`config.mk`:
```
export PLATFORM = ihp-sg13g2
export DESIGN_NAME = reset_sequencer
export DESIGN_NICKNAME = d
export VERILOG_FILES = /design/src/rtl/reset_sequencer_pkg.sv /design/src/rtl/reset_sequencer_sync_ff.sv /design/src/rtl/reset_sequencer.sv
export SDC_FILE = /design/constraint.sdc
export NUM_CORES = 1
export LEC_CHECK = 0
export ABC_CLOCK_PERIOD_IN_PS = 2700
export BUFFER_PORTS_ARGS = -buffer_cell sg13g2_buf_2
export CAP_MARGIN = 0
export CORE_MARGIN = 20
export CORE_UTILIZATION = 25
export CTS_CLUSTER_DIAMETER = 50
export DETAILED_ROUTE_END_ITERATION = 10
export PLACE_DENSITY = 0.48
export SYNTH_ARGS = -nofsm -noshare
export SYNTH_HDL_FRONTEND = slang
export SYNTH_HIERARCHICAL = 1
export SYNTH_SLANG_ARGS = --single-unit
```
`constraint.sdc`:
```
create_clock -name clk -period 2.7 [get_ports clk]
set_input_delay 0.54 -clock clk [delete_from_list [all_inputs] [get_ports clk]]
set_output_delay 0.54 -clock clk [all_outputs]
set_load 0.05 [all_outputs]
```
`src/rtl/reset_sequencer_pkg.sv`:
```
// Shared types for the reset sequencer: FSM states, reset-cause codes and the
// registered output bundle decoded from the state being entered.
package reset_sequencer_pkg;

  typedef enum logic [1:0] {
    S_WAIT_LOCK   = 2'd0,
    S_PERIPH_HOLD = 2'd1,
    S_CPU_HOLD    = 2'd2,
    S_RUN         = 2'd3
  } rs_state_e;

  // Code 2'b11 is reserved and never produced.
  typedef enum logic [1:0] {
    RST_CAUSE_EXT      = 2'b00,
    RST_CAUSE_LOCKLOSS = 2'b01,
    RST_CAUSE_SW       = 2'b10
  } rst_cause_e;

  typedef struct packed {
    logic periph_resetn;
    logic cpu_resetn;
    logic sys_ready;
  } rst_outs_t;

  // Output levels for a given state; applied on the edge that enters it so the
  // outputs change together with the state register.
  function automatic rst_outs_t outs_for(input rs_state_e s);
    rst_outs_t o;
    o = '0;
    case (s)
      S_CPU_HOLD: o.periph_resetn = 1'b1;
      S_RUN:      o = '{periph_resetn: 1'b1, cpu_resetn: 1'b1, sys_ready: 1'b1};
      default:    o = '0;
    endcase
    return o;
  endfunction

  function automatic int unsigned max3(input int unsigned a, input int unsigned b,
                                       input int unsigned c);
    int unsigned m;
    m = (a > b) ? a : b;
    return (m > c) ? m : c;
  endfunction

endpackage

```
`src/rtl/reset_sequencer_sync_ff.sv`:
```
// Generic multi-flop synchronizer with asynchronous clear to RST_VAL.
module sync_ff #(
  parameter int   STAGES  = 2,
  parameter logic RST_VAL = 1'b0
) (
  input  logic clk,
  input  logic clr_n,
  input  logic d,
  output logic q
);

  logic [STAGES-1:0] chain;

  // NOTE: sequential state is written with <= so every flop samples the
  // pre-edge value of its neighbour; blocking '=' would collapse the chain.
  always_ff @(posedge clk or negedge clr_n) begin
    if (!clr_n) begin
      chain <= {STAGES{RST_VAL}};
    end else begin
      chain <= {chain[STAGES-2:0], d};
    end
  end

  assign q = chain[STAGES-1];

endmodule

```
`src/rtl/reset_sequencer.sv`:
```
// Staged reset release for the PLL clock domain: peripherals first, then the
// core. Lock loss or a software request re-enters the sequence; cause is latched.
module reset_sequencer
  import reset_sequencer_pkg::*;
#(
  parameter int SYNC_STAGES        = 2,
  parameter int LOCK_STABLE_CYCLES = 1024,
  parameter int PERIPH_HOLD_CYCLES = 16,
  parameter int CPU_DELAY_CYCLES   = 16
) (
  input  logic       clk,
  input  logic       resetn,
  input  logic       pll_locked,
  input  logic       soft_rst_req,
  output logic       periph_resetn,
  output logic       cpu_resetn,
  output logic       sys_ready,
  output logic [1:0] rst_cause
);

  localparam int CNT_W = $clog2(max3(LOCK_STABLE_CYCLES, PERIPH_HOLD_CYCLES,
                                     CPU_DELAY_CYCLES) + 1);

  localparam logic [CNT_W-1:0] LOCK_LAST   = CNT_W'(LOCK_STABLE_CYCLES - 1);
  localparam logic [CNT_W-1:0] PERIPH_LAST = CNT_W'(PERIPH_HOLD_CYCLES - 1);
  localparam logic [CNT_W-1:0] CPU_LAST    = CNT_W'(CPU_DELAY_CYCLES - 1);

  logic rst_n_i;
  logic locked_s;

  rs_state_e        state;
  logic [CNT_W-1:0] cnt;
  rst_outs_t        outs;
  rst_cause_e       cause;

  // NOTE: the board reset asserts asynchronously but releases only after the
  // chain fills with ones, so no flop sees reset removal near a clock edge.
  sync_ff #(
    .STAGES  (SYNC_STAGES),
    .RST_VAL (1'b0)
  ) u_rst_sync (
    .clk   (clk),
    .clr_n (resetn),
    .d     (1'b1),
    .q     (rst_n_i)
  );

  sync_ff #(
    .STAGES  (SYNC_STAGES),
    .RST_VAL (1'b0)
  ) u_lock_sync (
    .clk   (clk),
    .clr_n (rst_n_i),
    .d     (pll_locked),
    .q     (locked_s)
  );

  always_ff @(posedge clk or negedge rst_n_i) begin
    if (!rst_n_i) begin
      state <= S_WAIT_LOCK;
      cnt   <= '0;
      outs  <= outs_for(S_WAIT_LOCK);
      cause <= RST_CAUSE_EXT;
    end else if (state != S_WAIT_LOCK && !locked_s) begin
      // Lock loss overrides everything, including a same-cycle soft request.
      state <= S_WAIT_LOCK;
      cnt   <= '0;
      outs  <= outs_for(S_WAIT_LOCK);
      cause <= RST_CAUSE_LOCKLOSS;
    end else begin
      case (state)
        S_WAIT_LOCK: begin
          if (!locked_s) begin
            cnt <= '0;
          end else if (cnt == LOCK_LAST) begin
            state <= S_PERIPH_HOLD;
            cnt   <= '0;
            outs  <= outs_for(S_PERIPH_HOLD);
          end else begin
            cnt <= cnt + 1'b1;
          end
        end

        S_PERIPH_HOLD: begin
          if (cnt == PERIPH_LAST) begin
            state <= S_CPU_HOLD;
            cnt   <= '0;
            outs  <= outs_for(S_CPU_HOLD);
          end else begin
            cnt <= cnt + 1'b1;
          end
        end

        S_CPU_HOLD: begin
          if (cnt == CPU_LAST) begin
            state <= S_RUN;
            cnt   <= '0;
            outs  <= outs_for(S_RUN);
          end else begin
            cnt <= cnt + 1'b1;
          end
        end

        S_RUN: begin
          // A software reset skips the lock-stability wait: lock is known good.
          if (soft_rst_req) begin
            state <= S_PERIPH_HOLD;
            cnt   <= '0;
            outs  <= outs_for(S_PERIPH_HOLD);
            cause <= RST_CAUSE_SW;
          end
        end

        default: begin
          state <= S_WAIT_LOCK;
          cnt   <= '0;
          outs  <= outs_for(S_WAIT_LOCK);
        end
      endcase
    end
  end

  assign periph_resetn = outs.periph_resetn;
  assign cpu_resetn    = outs.cpu_resetn;
  assign sys_ready     = outs.sys_ready;
  assign rst_cause     = cause;

endmodule

```
==> results of run 1 <==
-- cells by family after synthesis --
kind of cell | count (synthesis)
flops | 20
compound gates | 20
xor+xnor | 4
simple gates | 54
other cells | 1
buf+inv | 11
-- final cells by class --
class / count / area share, %
flip-flops and latches: 20 / 49.5
repair buffers: 13 / 5.50
clock buffers: 5 / 3.67
inverters: 7 / 1.92
tie cells: 1 / 0.367
multi-input cells: 78 / 39.0
-- synthesized netlist by cell type --
library cell	n
sg13g2_dfrbpq_1	20
sg13g2_nand2_1	11
sg13g2_o21ai_1	9
sg13g2_inv_1	7
sg13g2_nand3_1	6
sg13g2_nor2_1	6
sg13g2_a21oi_1	5
sg13g2_nand2b_1	5
sg13g2_nand4_1	5
sg13g2_nor3_1	5
sg13g2_a22oi_1	3
sg13g2_nand3b_1	3
sg13g2_or2_1	3
sg13g2_or3_1	3
sg13g2_a21o_1	2
sg13g2_and2_1	2
sg13g2_buf_1	2
sg13g2_buf_2	2
sg13g2_xnor2_1	2
sg13g2_xor2_1	2
sg13g2_a221oi_1	1
sg13g2_and4_1	1
sg13g2_nor2b_1	1
sg13g2_nor4_1	1
sg13g2_nor4_2	1
sg13g2_or4_1	1
sg13g2_tiehi	1
-- metrics by stage --
step                      std cells  util [%]  setup WS [ns]  total power (uW)  hold slack [ns]
after global routing            124      29.4           1.31               566            0.201
after global placement          119      28.3           1.30               424            0.185
after detailed placement        119      28.3           1.20               424            0.187
after floorplan                 110         -           1.52               418            0.184
final                           124      29.4           1.42               548            0.198
after CTS                       124      29.4           1.42               552            0.200
-- power by group through the flow --
stage	logic (uW)	clock network, uW	registers, uW
after global routing	16.5	144	405
after CTS	14.7	132	405
final	14.6	128	405
after global placement	14.6	0	409
after floorplan	8.02	0	410
after detailed placement	14.5	0	410
-- state kept, by name (all words and copies together), names as in the netlist --
register	flops
cnt	11
cpu_resetn	1
rst_cause	2
state	1
u_lock_sync/chain	2
u_rst_sync/chain	2
periph_resetn	1
-- routing by layer --
| metal | vias to the layer above | part of all wire [%] | track usage (%) |
|---|---|---|---|
| Metal1 | 430 | - | - |
| Metal2 | 349 | 53 | 6.48 |
| Metal3 | 6 | 47 | 4.79 |
| Metal4 | 0 | 0.52 | 0 |
| Metal5 | - | 0 | 0 |
-- worst max-delay path: stages --
cell and delay [ns]:
sg13g2_buf_2 0.07, sg13g2_nand3b_1 0.16, sg13g2_o21ai_1 0.15, sg13g2_buf_1 0.18
sg13g2_nand2_1 0.08, sg13g2_a221oi_1 0.14
-- worst paths after layout --
kind | start | end | slack, ns
worst max-delay path | soft_rst_req | cnt[4]$_DFFE_PN0P_ | 1.42
max in group asynchronous | u_rst_sync/chain[1]$_DFF_PN0_ | cnt[5]$_DFFE_PN0P_ | 2.04
min in group asynchronous | u_rst_sync/chain[1]$_DFF_PN0_ | periph_resetn$_DFFE_PN0P_ | 0.40
worst min-delay path | u_lock_sync/chain[0]$_DFF_PN0_ | u_lock_sync/chain[1]$_DFF_PN0_ | 0.20
worst min register to register | u_lock_sync/chain[0]$_DFF_PN0_ | u_lock_sync/chain[1]$_DFF_PN0_ | 0.20
worst max register to register | cnt[0]$_DFFE_PN0P_ | cpu_resetn$_DFFE_PN0P_ | 1.48
==> flow_summary.json, run 1 <==
{
  "pwr-share-clk_pct": 23.4,
  "layout_common_cells": "20 x sg13g2_dfrbpq_1, 11 x sg13g2_nand2_1, 9 x sg13g2_o21ai_1",
  "synthToLayoutAreaGrowth_pct": 8.13,
  "route.metal3.wl_mm": 1.34,
  "synth_sequential_area_ratio_pct": 53.5,
  "yosysWarningCount": 5,
  "detailedPlacementHpwl_mm": 2.18,
  "route.detailed.wl_per_inst_um": 23.2,
  "number_of_antenna_violations_at_the_first_check_in_global_routing": 0,
  "finalNetCount": 130,
  "category_of_the_worst_setup_path_capture_point": "flip-flop",
  "post_cts_resized": 0,
  "post-cts-setup-buffers": 0,
  "worstSkewPairLatency_ns": 0.19,
  "globalRouteTotalUtil_pct": 2.77,
  "vias_per_cell": 6.33,
  "post-route-min-period_ns": 1.28,
  "maxSlewHeadroom_pct": 87.6,
  "drv_fanout": 0,
  "synth.lib_cells_used.distinct": 27,
  "vias": 785,
  "synth_mux_area_share_pct": 0,
  "cellInternalPower_uw": 474,
  "clock.fmax_mhz": 783,
  "ctsHoldBuffers": 0,
  "synth_top_cell_by_area": "sg13g2_dfrbpq_1",
  "drive_above_1_share_pct": 11.3,
  "post-route-cell-area_mm2": 0.00198,
  "first_pass_iters": 4,
  "period_share_pct": 47.3,
  "seq_power_share_pct": 74.0,
  "netlist_top_cells_area": "sg13g2_dfrbpq_1 54%, sg13g2_o21ai_1 4.5%, sg13g2_nand2_1 4.4%, sg13g2_nand4_1 3.0%, sg13g2_nand3_1 3.0%",
  "total_die_area_mm2": 0.0158,
  "grt_setup_unrepaired": "false",
  "cts_root_buffer": "sg13g2_buf_4",
  "critPathLaunchType": "input pin",
  "count_of_state_elements_after_synthesis": 20,
  "timing_hold_violations_final": 0,
  "seq_area_um2": 980,
  "max_capacitance_violation_total": 0,
  "post-route-drc-count": 0,
  "synth-compound-area-share_pct": 10.9,
  "post_dp_cell_area_mm2": 0.00191,
  "diodes": 0,
  "initial_utilization_pct": 27.1,
  "htree_num_levels": 2,
  "grt_max_degree": 9,
  "wirelength_mm": 2.88,
  "first_global_vias": 813,
  "synth_nets": 114,
  "totalNegativeSetupSlack_ns": 0,
  "skew_ns": 0.00295,
  "reg2regPathDepth": 4,
  "chipWidth_um": 126,
  "timing.hold.worst_path_depth": 0,
  "status": "complete, no violations",
  "setup_cp_type": "in2reg",
  "grt_pass1_wl_mm": 4.74,
  "share_of_total_power_consumed_by_net_switching_pct": 13.4,
  "syn-instance-count": 110,
  "floorplan.tapcells": 0,
  "cts_buffers": 5,
  "synth_simple_gate_area_share_pct": 28.1,
  "globalplace.congestion": 0.477,
  "synth_comb_area_leader": "simple AND/OR/NAND/NOR gates",
  "mostFrequentLayoutCell": "sg13g2_dfrbpq_1",
  "detail-route-antenna-nets": 0,
  "filler_cell_count": 461,
  "area_of_the_multi_input_gates_um2": 773,
  "yosys.area.top_type_share_pct": 53.5,
  "syn-cell-area_mm2": 0.00183,
  "clock_sinks": 20,
  "floorplan.io_pins": 9,
  "critical_path_required_ns": 2.74,
  "comb_power_share_pct": 2.7,
  "drt_iter0_drc": 25,
  "die_height_um": 126,
  "clock_tree.buffer_depth": 2,
  "synth.avg_cell_area_um2": 16.6,
  "finalMaxSlewViolations": 0,
  "metal2_length_mm": 1.52,
  "max-vdd-ir-drop_v": 0.00281,
  "core_region_area_mm2": 0.00674,
  "net-switching-power_uw": 73.2,
  "overflow_left_after_global_routing": 0,
  "power_per_cell_area_mw_per_mm2": 277,
  "setup_viol": 0,
  "rows": 21,
  "total_leakage_power_uw": 0.303,
  "cts.reportedPaths.clkPinSlew_ns": 0.04,
  "synth-xor-area-share_pct": 3.17,
  "critical_path.max_fanout": 8,
  "cts_tree": "built",
  "wl_metal4_um": 15,
  "numPortBuffers": 8,
  "worst-slew-pin-transition_ns": 0.312,
  "worst-endpoint-arrival_ns": 1.32,
  "min_path_type": "reg2reg"
}
(Power assumes the default switching activity.)
==> run 2, diff against run 1 <==
--- a/config.mk
+++ b/config.mk
@@ -5,7 +5,7 @@
 export SDC_FILE = /design/constraint.sdc
 export NUM_CORES = 1
 export LEC_CHECK = 0
-export ABC_CLOCK_PERIOD_IN_PS = 2700
+export ABC_CLOCK_PERIOD_IN_PS = 1200
 export BUFFER_PORTS_ARGS = -buffer_cell sg13g2_buf_2
 export CAP_MARGIN = 0
 export CORE_MARGIN = 20
==> constraint.sdc (replaced) <==
create_clock -name clk -period 1.2 [get_ports clk]
set_input_delay 0.24 -clock clk [delete_from_list [all_inputs] [get_ports clk]]
set_output_delay 0.24 -clock clk [all_outputs]
set_load 0.05 [all_outputs]
==> flow_summary.json, run 2 (synthesis results as in run 1) <==
{
  "total_die_area_mm2": 0.0158,
  "max_capacitance_violation_total": 0,
  "grt_max_degree": 9,
  "critical_path_cell_sequence": "nand4_1 -> nor4_2 -> buf_2 -> nand3b_1 -> nand3_1",
  "clock_tree.buffer_depth": 2,
  "cts_root_buffer": "sg13g2_buf_4",
  "critical_path_required_ns": 1.27,
  "cts_tree": "built",
  "vias": 809,
  "numPortBuffers": 8,
  "max_stage_delay_ns": 0.25,
  "final_core_util_pct": 30.3,
  "category_of_the_worst_setup_path_capture_point": "flip-flop",
  "fin_hold_ws_ns": 0.141,
  "status": "complete, no violations",
  "vias_per_cell": 6.08,
  "reg2regPathDepth": 5,
  "floorplan.io_pins": 9,
  "drive_above_1_share_pct": 11.3,
  "detail-route-antenna-nets": 0,
  "htree_num_levels": 2,
  "post-route-drc-count": 0,
  "critical_path_cell_with_the_highest_stage_delay": "sg13g2_dfrbpq_1",
  "endpoint_of_the_worst_register_to_register_path": "state[0]$_DFFE_PN0P_",
  "max-vdd-ir-drop_v": 0.00491,
  "drt_iter0_drc": 30,
  "timing_hold_violations_final": 0,
  "power_per_cell_area_mw_per_mm2": 605,
  "worst-endpoint-arrival_ns": 1.17,
  "drv_fanout": 0,
  "total_leakage_power_uw": 0.299,
  "ff2ff_setup_slack_ns": 0.1,
  "worst-slew-pin-transition_ns": 0.224,
  "layout_common_cells": "20 x sg13g2_dfrbpq_1, 13 x sg13g2_buf_1, 11 x sg13g2_nand2_1",
  "reg_to_reg_start": "cnt[0]$_DFFE_PN0P_",
  "initial_utilization_pct": 27.1,
  "number_of_buffers_and_inverters_on_the_critical_path": 1,
  "seq_area_um2": 980,
  "seq_power_share_pct": 73.6,
  "comb_power_share_pct": 2.8,
  "cts_buffers": 5,
  "floorplan.tapcells": 0,
  "timing.hold.worst_path_depth": 1,
  "rows": 21,
  "core_region_area_mm2": 0.00674,
  "cts.reportedPaths.clkPinSlew_ns": 0.04,
  "grt_pass1_wl_mm": 4.85,
  "share_of_total_power_consumed_by_net_switching_pct": 13.7,
  "critical_path.max_fanout": 7,
  "dp_slack_ns": 0.0452,
  "post-route-min-period_ns": 1.10,
  "crit_path_start": "cnt[0]$_DFFE_PN0P_",
  "largest_register": "cnt",
  "hold_path_end": "u_lock_sync/chain[0]$_DFF_PN0_",
  "wirelength_mm": 2.94,
  "area_of_the_multi_input_gates_um2": 773,
  "period_share_pct": 91.7,
  "die_height_um": 126,
  "pwr-share-clk_pct": 23.6,
  "mostFrequentLayoutCell": "sg13g2_dfrbpq_1",
  "placed_cells": 126,
  "finalMaxSlewViolations": 0,
  "family_of_cells_with_the_greatest_summed_delay_on_the_critical_path": "simple AND/OR/NAND/NOR gates",
  "post_cts_resized": 0,
  "filler_cell_count": 460,
  "skew_ns": 0.00215,
  "setup_viol": 0,
  "synthToLayoutAreaGrowth_pct": 11.8,
  "detailedPlacementHpwl_mm": 2.30,
  "totalNegativeSetupSlack_ns": 0,
  "overflow_left_after_global_routing": 0,
  "clock_sinks": 20,
  "setup_cp_type": "reg2reg",
  "largest_register_ffs": 11,
  "cellInternalPower_uw": 1070,
  "timing.final.ws_setup_ns": 0.0990,
  "number_of_antenna_violations_at_the_first_check_in_global_routing": 0,
  "first_global_vias": 826,
  "globalRouteTotalUtil_pct": 2.81,
  "route.detailed.wl_per_inst_um": 22.1,
  "clock.fmax_mhz": 908,
  "worstSkewPairLatency_ns": 0.18,
  "min_path_type": "in2reg",
  "first_pass_iters": 4,
  "critPathLaunchType": "flip-flop",
  "maxSlewHeadroom_pct": 91.1,
  "net-switching-power_uw": 170,
  "chipWidth_um": 126,
  "final_non_filler_cells": 133,
  "diodes": 0,
  "finalNetCount": 139,
  "worst_hold_startpoint": "pll_locked",
  "globalplace.congestion": 0.476
}
-- run 2: cell types whose count changed in the layout (fill, tap and decap cells not counted), sizes merged --
cell / before / now
buf: 18 / 27
-- run 2: power by group through the flow --
stage	logic [uW]	registers [uW]	clock network, uW
after detailed placement	35.2	920	0
after global routing	39.3	911	332
after floorplan	18.0	922	0
after global placement	35.0	920	0
after CTS	35.4	910	302
final	34.5	911	293
-- run 2: final cells by class --
cell class | count | area share (%)
sequential | 20 | 47.9
clock buffer | 5 | 3.55
tie | 1 | 0.355
timing repair buffer | 22 | 8.60
multi-input combinational | 78 | 37.8
inverter | 7 | 1.86
-- run 2: how the worst max path moves through the flow --
stage,to,slack [ns],cells past startpoint
2_1_floorplan,cnt[4]$_DFFE_PN0P_,0.08,6
3_3_place_gp,cpu_resetn$_DFFE_PN0P_,0.04,4
3_5_place_dp,cpu_resetn$_DFFE_PN0P_,0.05,4
4_1_cts,cpu_resetn$_DFFE_PN0P_,0.04,4
5_1_grt,state[0]$_DFFE_PN0P_,-0.003,5
6_report,state[0]$_DFFE_PN0P_,0.1,5
-- run 2: what timing repair did --
item,4_1_cts,5_1_grt
hold buffers,0,0
endpoints found under the setup margin,0,2
setup buffers,0,2
-- run 2: metal layers --
metal	global-route usage, %	wire length [um]
Metal5	0	0
Metal4	0	23
Metal3	4.90	1430
Metal2	6.51	1480
-- run 2: metrics by stage --
step	total power [uW]	area, um^2
floorplan	940	1830
global placement	955	1960
detailed placement	956	1960
CTS	1250	2030
global route	1280	2050
finish	1240	2050
==> run 3, diff against run 2 <==
--- a/config.mk
+++ b/config.mk
@@ -5,14 +5,17 @@
 export SDC_FILE = /design/constraint.sdc
 export NUM_CORES = 1
 export LEC_CHECK = 0
+export ABC_AREA = 1
 export ABC_CLOCK_PERIOD_IN_PS = 1200
 export BUFFER_PORTS_ARGS = -buffer_cell sg13g2_buf_2
 export CAP_MARGIN = 0
+export CORE_ASPECT_RATIO = 1.5
 export CORE_MARGIN = 20
 export CORE_UTILIZATION = 25
 export CTS_CLUSTER_DIAMETER = 50
 export DETAILED_ROUTE_END_ITERATION = 10
-export PLACE_DENSITY = 0.48
+export PLACE_DENSITY = 0.49
+export SKIP_LAST_GASP = 1
 export SYNTH_ARGS = -nofsm -noshare
 export SYNTH_HDL_FRONTEND = slang
 export SYNTH_HIERARCHICAL = 1
==> flow_summary.json, run 3 <==
{
  "synthTopCellsByCount": "20 x sg13g2_dfrbpq_1, 16 x sg13g2_inv_1, 13 x sg13g2_nand2_1",
  "total_leakage_power_uw": 0.303,
  "wl_metal4_um": 35,
  "floorplan.io_pins": 9,
  "min_path_type": "in2reg",
  "max-vdd-ir-drop_v": 0.00384,
  "detailedPlacementHpwl_mm": 2.16,
  "critPathLaunchType": "flip-flop",
  "drive_above_1_share_pct": 18.7,
  "syn-cell-area_mm2": 0.00173,
  "post-cts-setup-buffers": 0,
  "clock_tree.buffer_depth": 2,
  "worst_hold_startpoint": "pll_locked",
  "synth_sequential_area_ratio_pct": 56.6,
  "synth_nets": 112,
  "skew_ns": 0.000879,
  "overflow_left_after_global_routing": 0,
  "category_of_the_worst_setup_path_capture_point": "flip-flop",
  "setup_cp_type": "reg2reg",
  "post-route-drc-count": 0,
  "maxSlewHeadroom_pct": 87.5,
  "timing_hold_violations_final": 0,
  "first_pass_iters": 4,
  "synth.lib_cells_used.distinct": 24,
  "drv_fanout": 0,
  "critical_path_required_ns": 1.26,
  "die_height_um": 142,
  "finalMaxSlewViolations": 0,
  "clock.fmax_mhz": 908,
  "syn-instance-count": 108,
  "number_of_buffers_and_inverters_on_the_critical_path": 1,
  "worst-endpoint-arrival_ns": 1.16,
  "yosys.area.top_type_share_pct": 56.6,
  "totalNegativeSetupSlack_ns": 0,
  "numPortBuffers": 8,
  "grt_pass1_wl_mm": 4.49,
  "diodes": 0,
  "filler_cell_count": 454,
  "critical_path_cell_sequence": "nand2_1 -> nor3_2 -> inv_2 -> a21o_1 -> o21ai_1",
  "core_region_area_mm2": 0.00665,
  "synth_top_cell_by_area": "sg13g2_dfrbpq_1",
  "status": "complete, no violations",
  "chipWidth_um": 108,
  "post-route-min-period_ns": 1.10,
  "drt_iter0_drc": 27,
  "rows": 26,
  "netlist_top_cells_area": "sg13g2_dfrbpq_1 57%, sg13g2_nand2_1 5.5%, sg13g2_inv_1 5.0%, sg13g2_a21oi_1 4.7%, sg13g2_nand3_1 4.7%",
  "net-switching-power_uw": 221,
  "number_of_antenna_violations_at_the_first_check_in_global_routing": 0,
  "dominantRegCellSynth": "sg13g2_dfrbpq_1",
  "post_cts_resized": 0,
  "detail-route-antenna-nets": 0,
  "final_core_util_pct": 28.4,
  "finalNetCount": 129,
  "share_of_total_power_consumed_by_net_switching_pct": 16.4,
  "post_dp_cell_area_mm2": 0.00182,
  "cts_tree": "built",
  "wirelength_mm": 2.78,
  "power_per_cell_area_mw_per_mm2": 713,
  "comb_power_share_pct": 5.5,
  "cellInternalPower_uw": 1130,
  "crit_path_start": "periph_resetn$_DFFE_PN0P_",
  "globalplace.congestion": 0.463,
  "cts_root_buffer": "sg13g2_buf_4",
  "count_of_state_elements_after_synthesis": 20,
  "yosys.cell_count.top_type": "sg13g2_dfrbpq_1",
  "vias_per_cell": 5.86,
  "clock_sinks": 20,
  "seq_power_share_pct": 71.8,
  "largest_register": "cnt",
  "setup_viol": 0,
  "layout_common_cells": "20 x sg13g2_dfrbpq_1, 16 x sg13g2_inv_1, 13 x sg13g2_nand2_1",
  "grt_setup_unrepaired": "false",
  "cts.reportedPaths.clkPinSlew_ns": 0.04,
  "mostFrequentLayoutCell": "sg13g2_dfrbpq_1",
  "route.detailed.wl_per_inst_um": 22.6,
  "metal2_length_mm": 1.66,
  "yosysWarningCount": 5,
  "pwr-share-clk_pct": 22.7,
  "route.metal3.wl_mm": 1.09,
  "worst-slew-pin-transition_ns": 0.313,
  "first_global_vias": 718,
  "vias": 721,
  "max_capacitance_violation_total": 0,
  "synth.avg_cell_area_um2": 16.0,
  "reg_to_reg_start": "periph_resetn$_DFFE_PN0P_",
  "worstSkewPairLatency_ns": 0.19,
  "total_die_area_mm2": 0.0153,
  "post-route-cell-area_mm2": 0.00189,
  "family_of_cells_with_the_greatest_summed_delay_on_the_critical_path": "simple AND/OR/NAND/NOR gates",
  "max_stage_delay_ns": 0.28,
  "largest_register_ffs": 11,
  "cts_buffers": 5,
  "period_share_pct": 91.8,
  "htree_num_levels": 2,
  "critical_path_cell_with_the_highest_stage_delay": "sg13g2_nor3_2",
  "initial_utilization_pct": 26.0,
  "globalRouteTotalUtil_pct": 2.79,
  "synthToLayoutAreaGrowth_pct": 9.22,
  "ctsHoldBuffers": 0,
  "critical_path.max_fanout": 7,
  "grt_max_degree": 9,
  "floorplan.tapcells": 0
}
## run 3: changes by cell type after synthesis, moves of 4 or more
cell / change
sg13g2_inv_1: +9
sg13g2_a21oi_1: +4
sg13g2_nand2_2: +4
sg13g2_nand2b_1: -4
sg13g2_nand4_1: -4
sg13g2_nor2_1: +4
sg13g2_o21ai_1: -4
## run 3: power groups by stage
stage               combinational (uW)  clock, uW  sequential [uW]
floorplan                         51.2          0              978
global placement                  72.3          0              977
detailed placement                74.0          0              980
CTS                               76.0        311              967
global route                      86.3        336              971
finish                            74.1        306              968
## run 3: area by class of cell
class                   count  area [um^2]  area share (%)
tie cells                   1         7.26           0.384
inverters                  17         94.3            4.99
repair buffers             11         94.3            4.99
clock buffers               5         72.6            3.84
multi-input cells          69          642            34.0
flip-flops and latches     20          980            51.8
## run 3: worst paths after layout
check / slack [ns] / end / depth (start not counted)
worst min-delay path: 0.13 / u_lock_sync/chain[0]$_DFF_PN0_ / 1
max in group asynchronous: 0.49 / cnt[2]$_DFFE_PN0P_ / 1
worst min register to register: 0.20 / u_lock_sync/chain[1]$_DFF_PN0_ / 0
min in group asynchronous: 0.22 / u_rst_sync/chain[0]$_DFF_PN0_ / 1
worst max-delay path: 0.1 / cnt[9]$_DFFE_PN0P_ / 5
worst max register to register: 0.1 / cnt[9]$_DFFE_PN0P_ / 5
## run 3: per-stage QoR
step | hold WS (ns) | total power, uW | setup WS [ns] | instances
5_1_grt | 0.122 | 1390 | 0.00860 | 123
6_report | 0.134 | 1350 | 0.0985 | 123
2_1_floorplan | 0.184 | 1030 | 0.120 | 108
3_3_place_gp | 0.187 | 1050 | 0.121 | 118
3_5_place_dp | 0.188 | 1050 | 0.104 | 118
4_1_cts | 0.130 | 1350 | 0.0925 | 123
## run 3: kinds of logic (layout without fill, tap and decap cells)
kind of cell / count (synthesis) / after routing / share of synthesized area (%)
buffers and inverters: 18 / 33 / 5.87
AND/OR/NAND/NOR: 49 / 49 / 25.3
flip-flops: 20 / 20 / 56.6
XOR/XNOR: 1 / 1 / 0.839
AO/OA/AOI/OAI: 19 / 19 / 11.0
other: 1 / 1 / 0.419
## run 3: routing by layer
layer | GRT usage [%] | part of all wire (%)
Metal5 | 0 | 0
Metal4 | 0 | 1.3
Metal3 | 4.07 | 39
Metal2 | 7.46 | 60
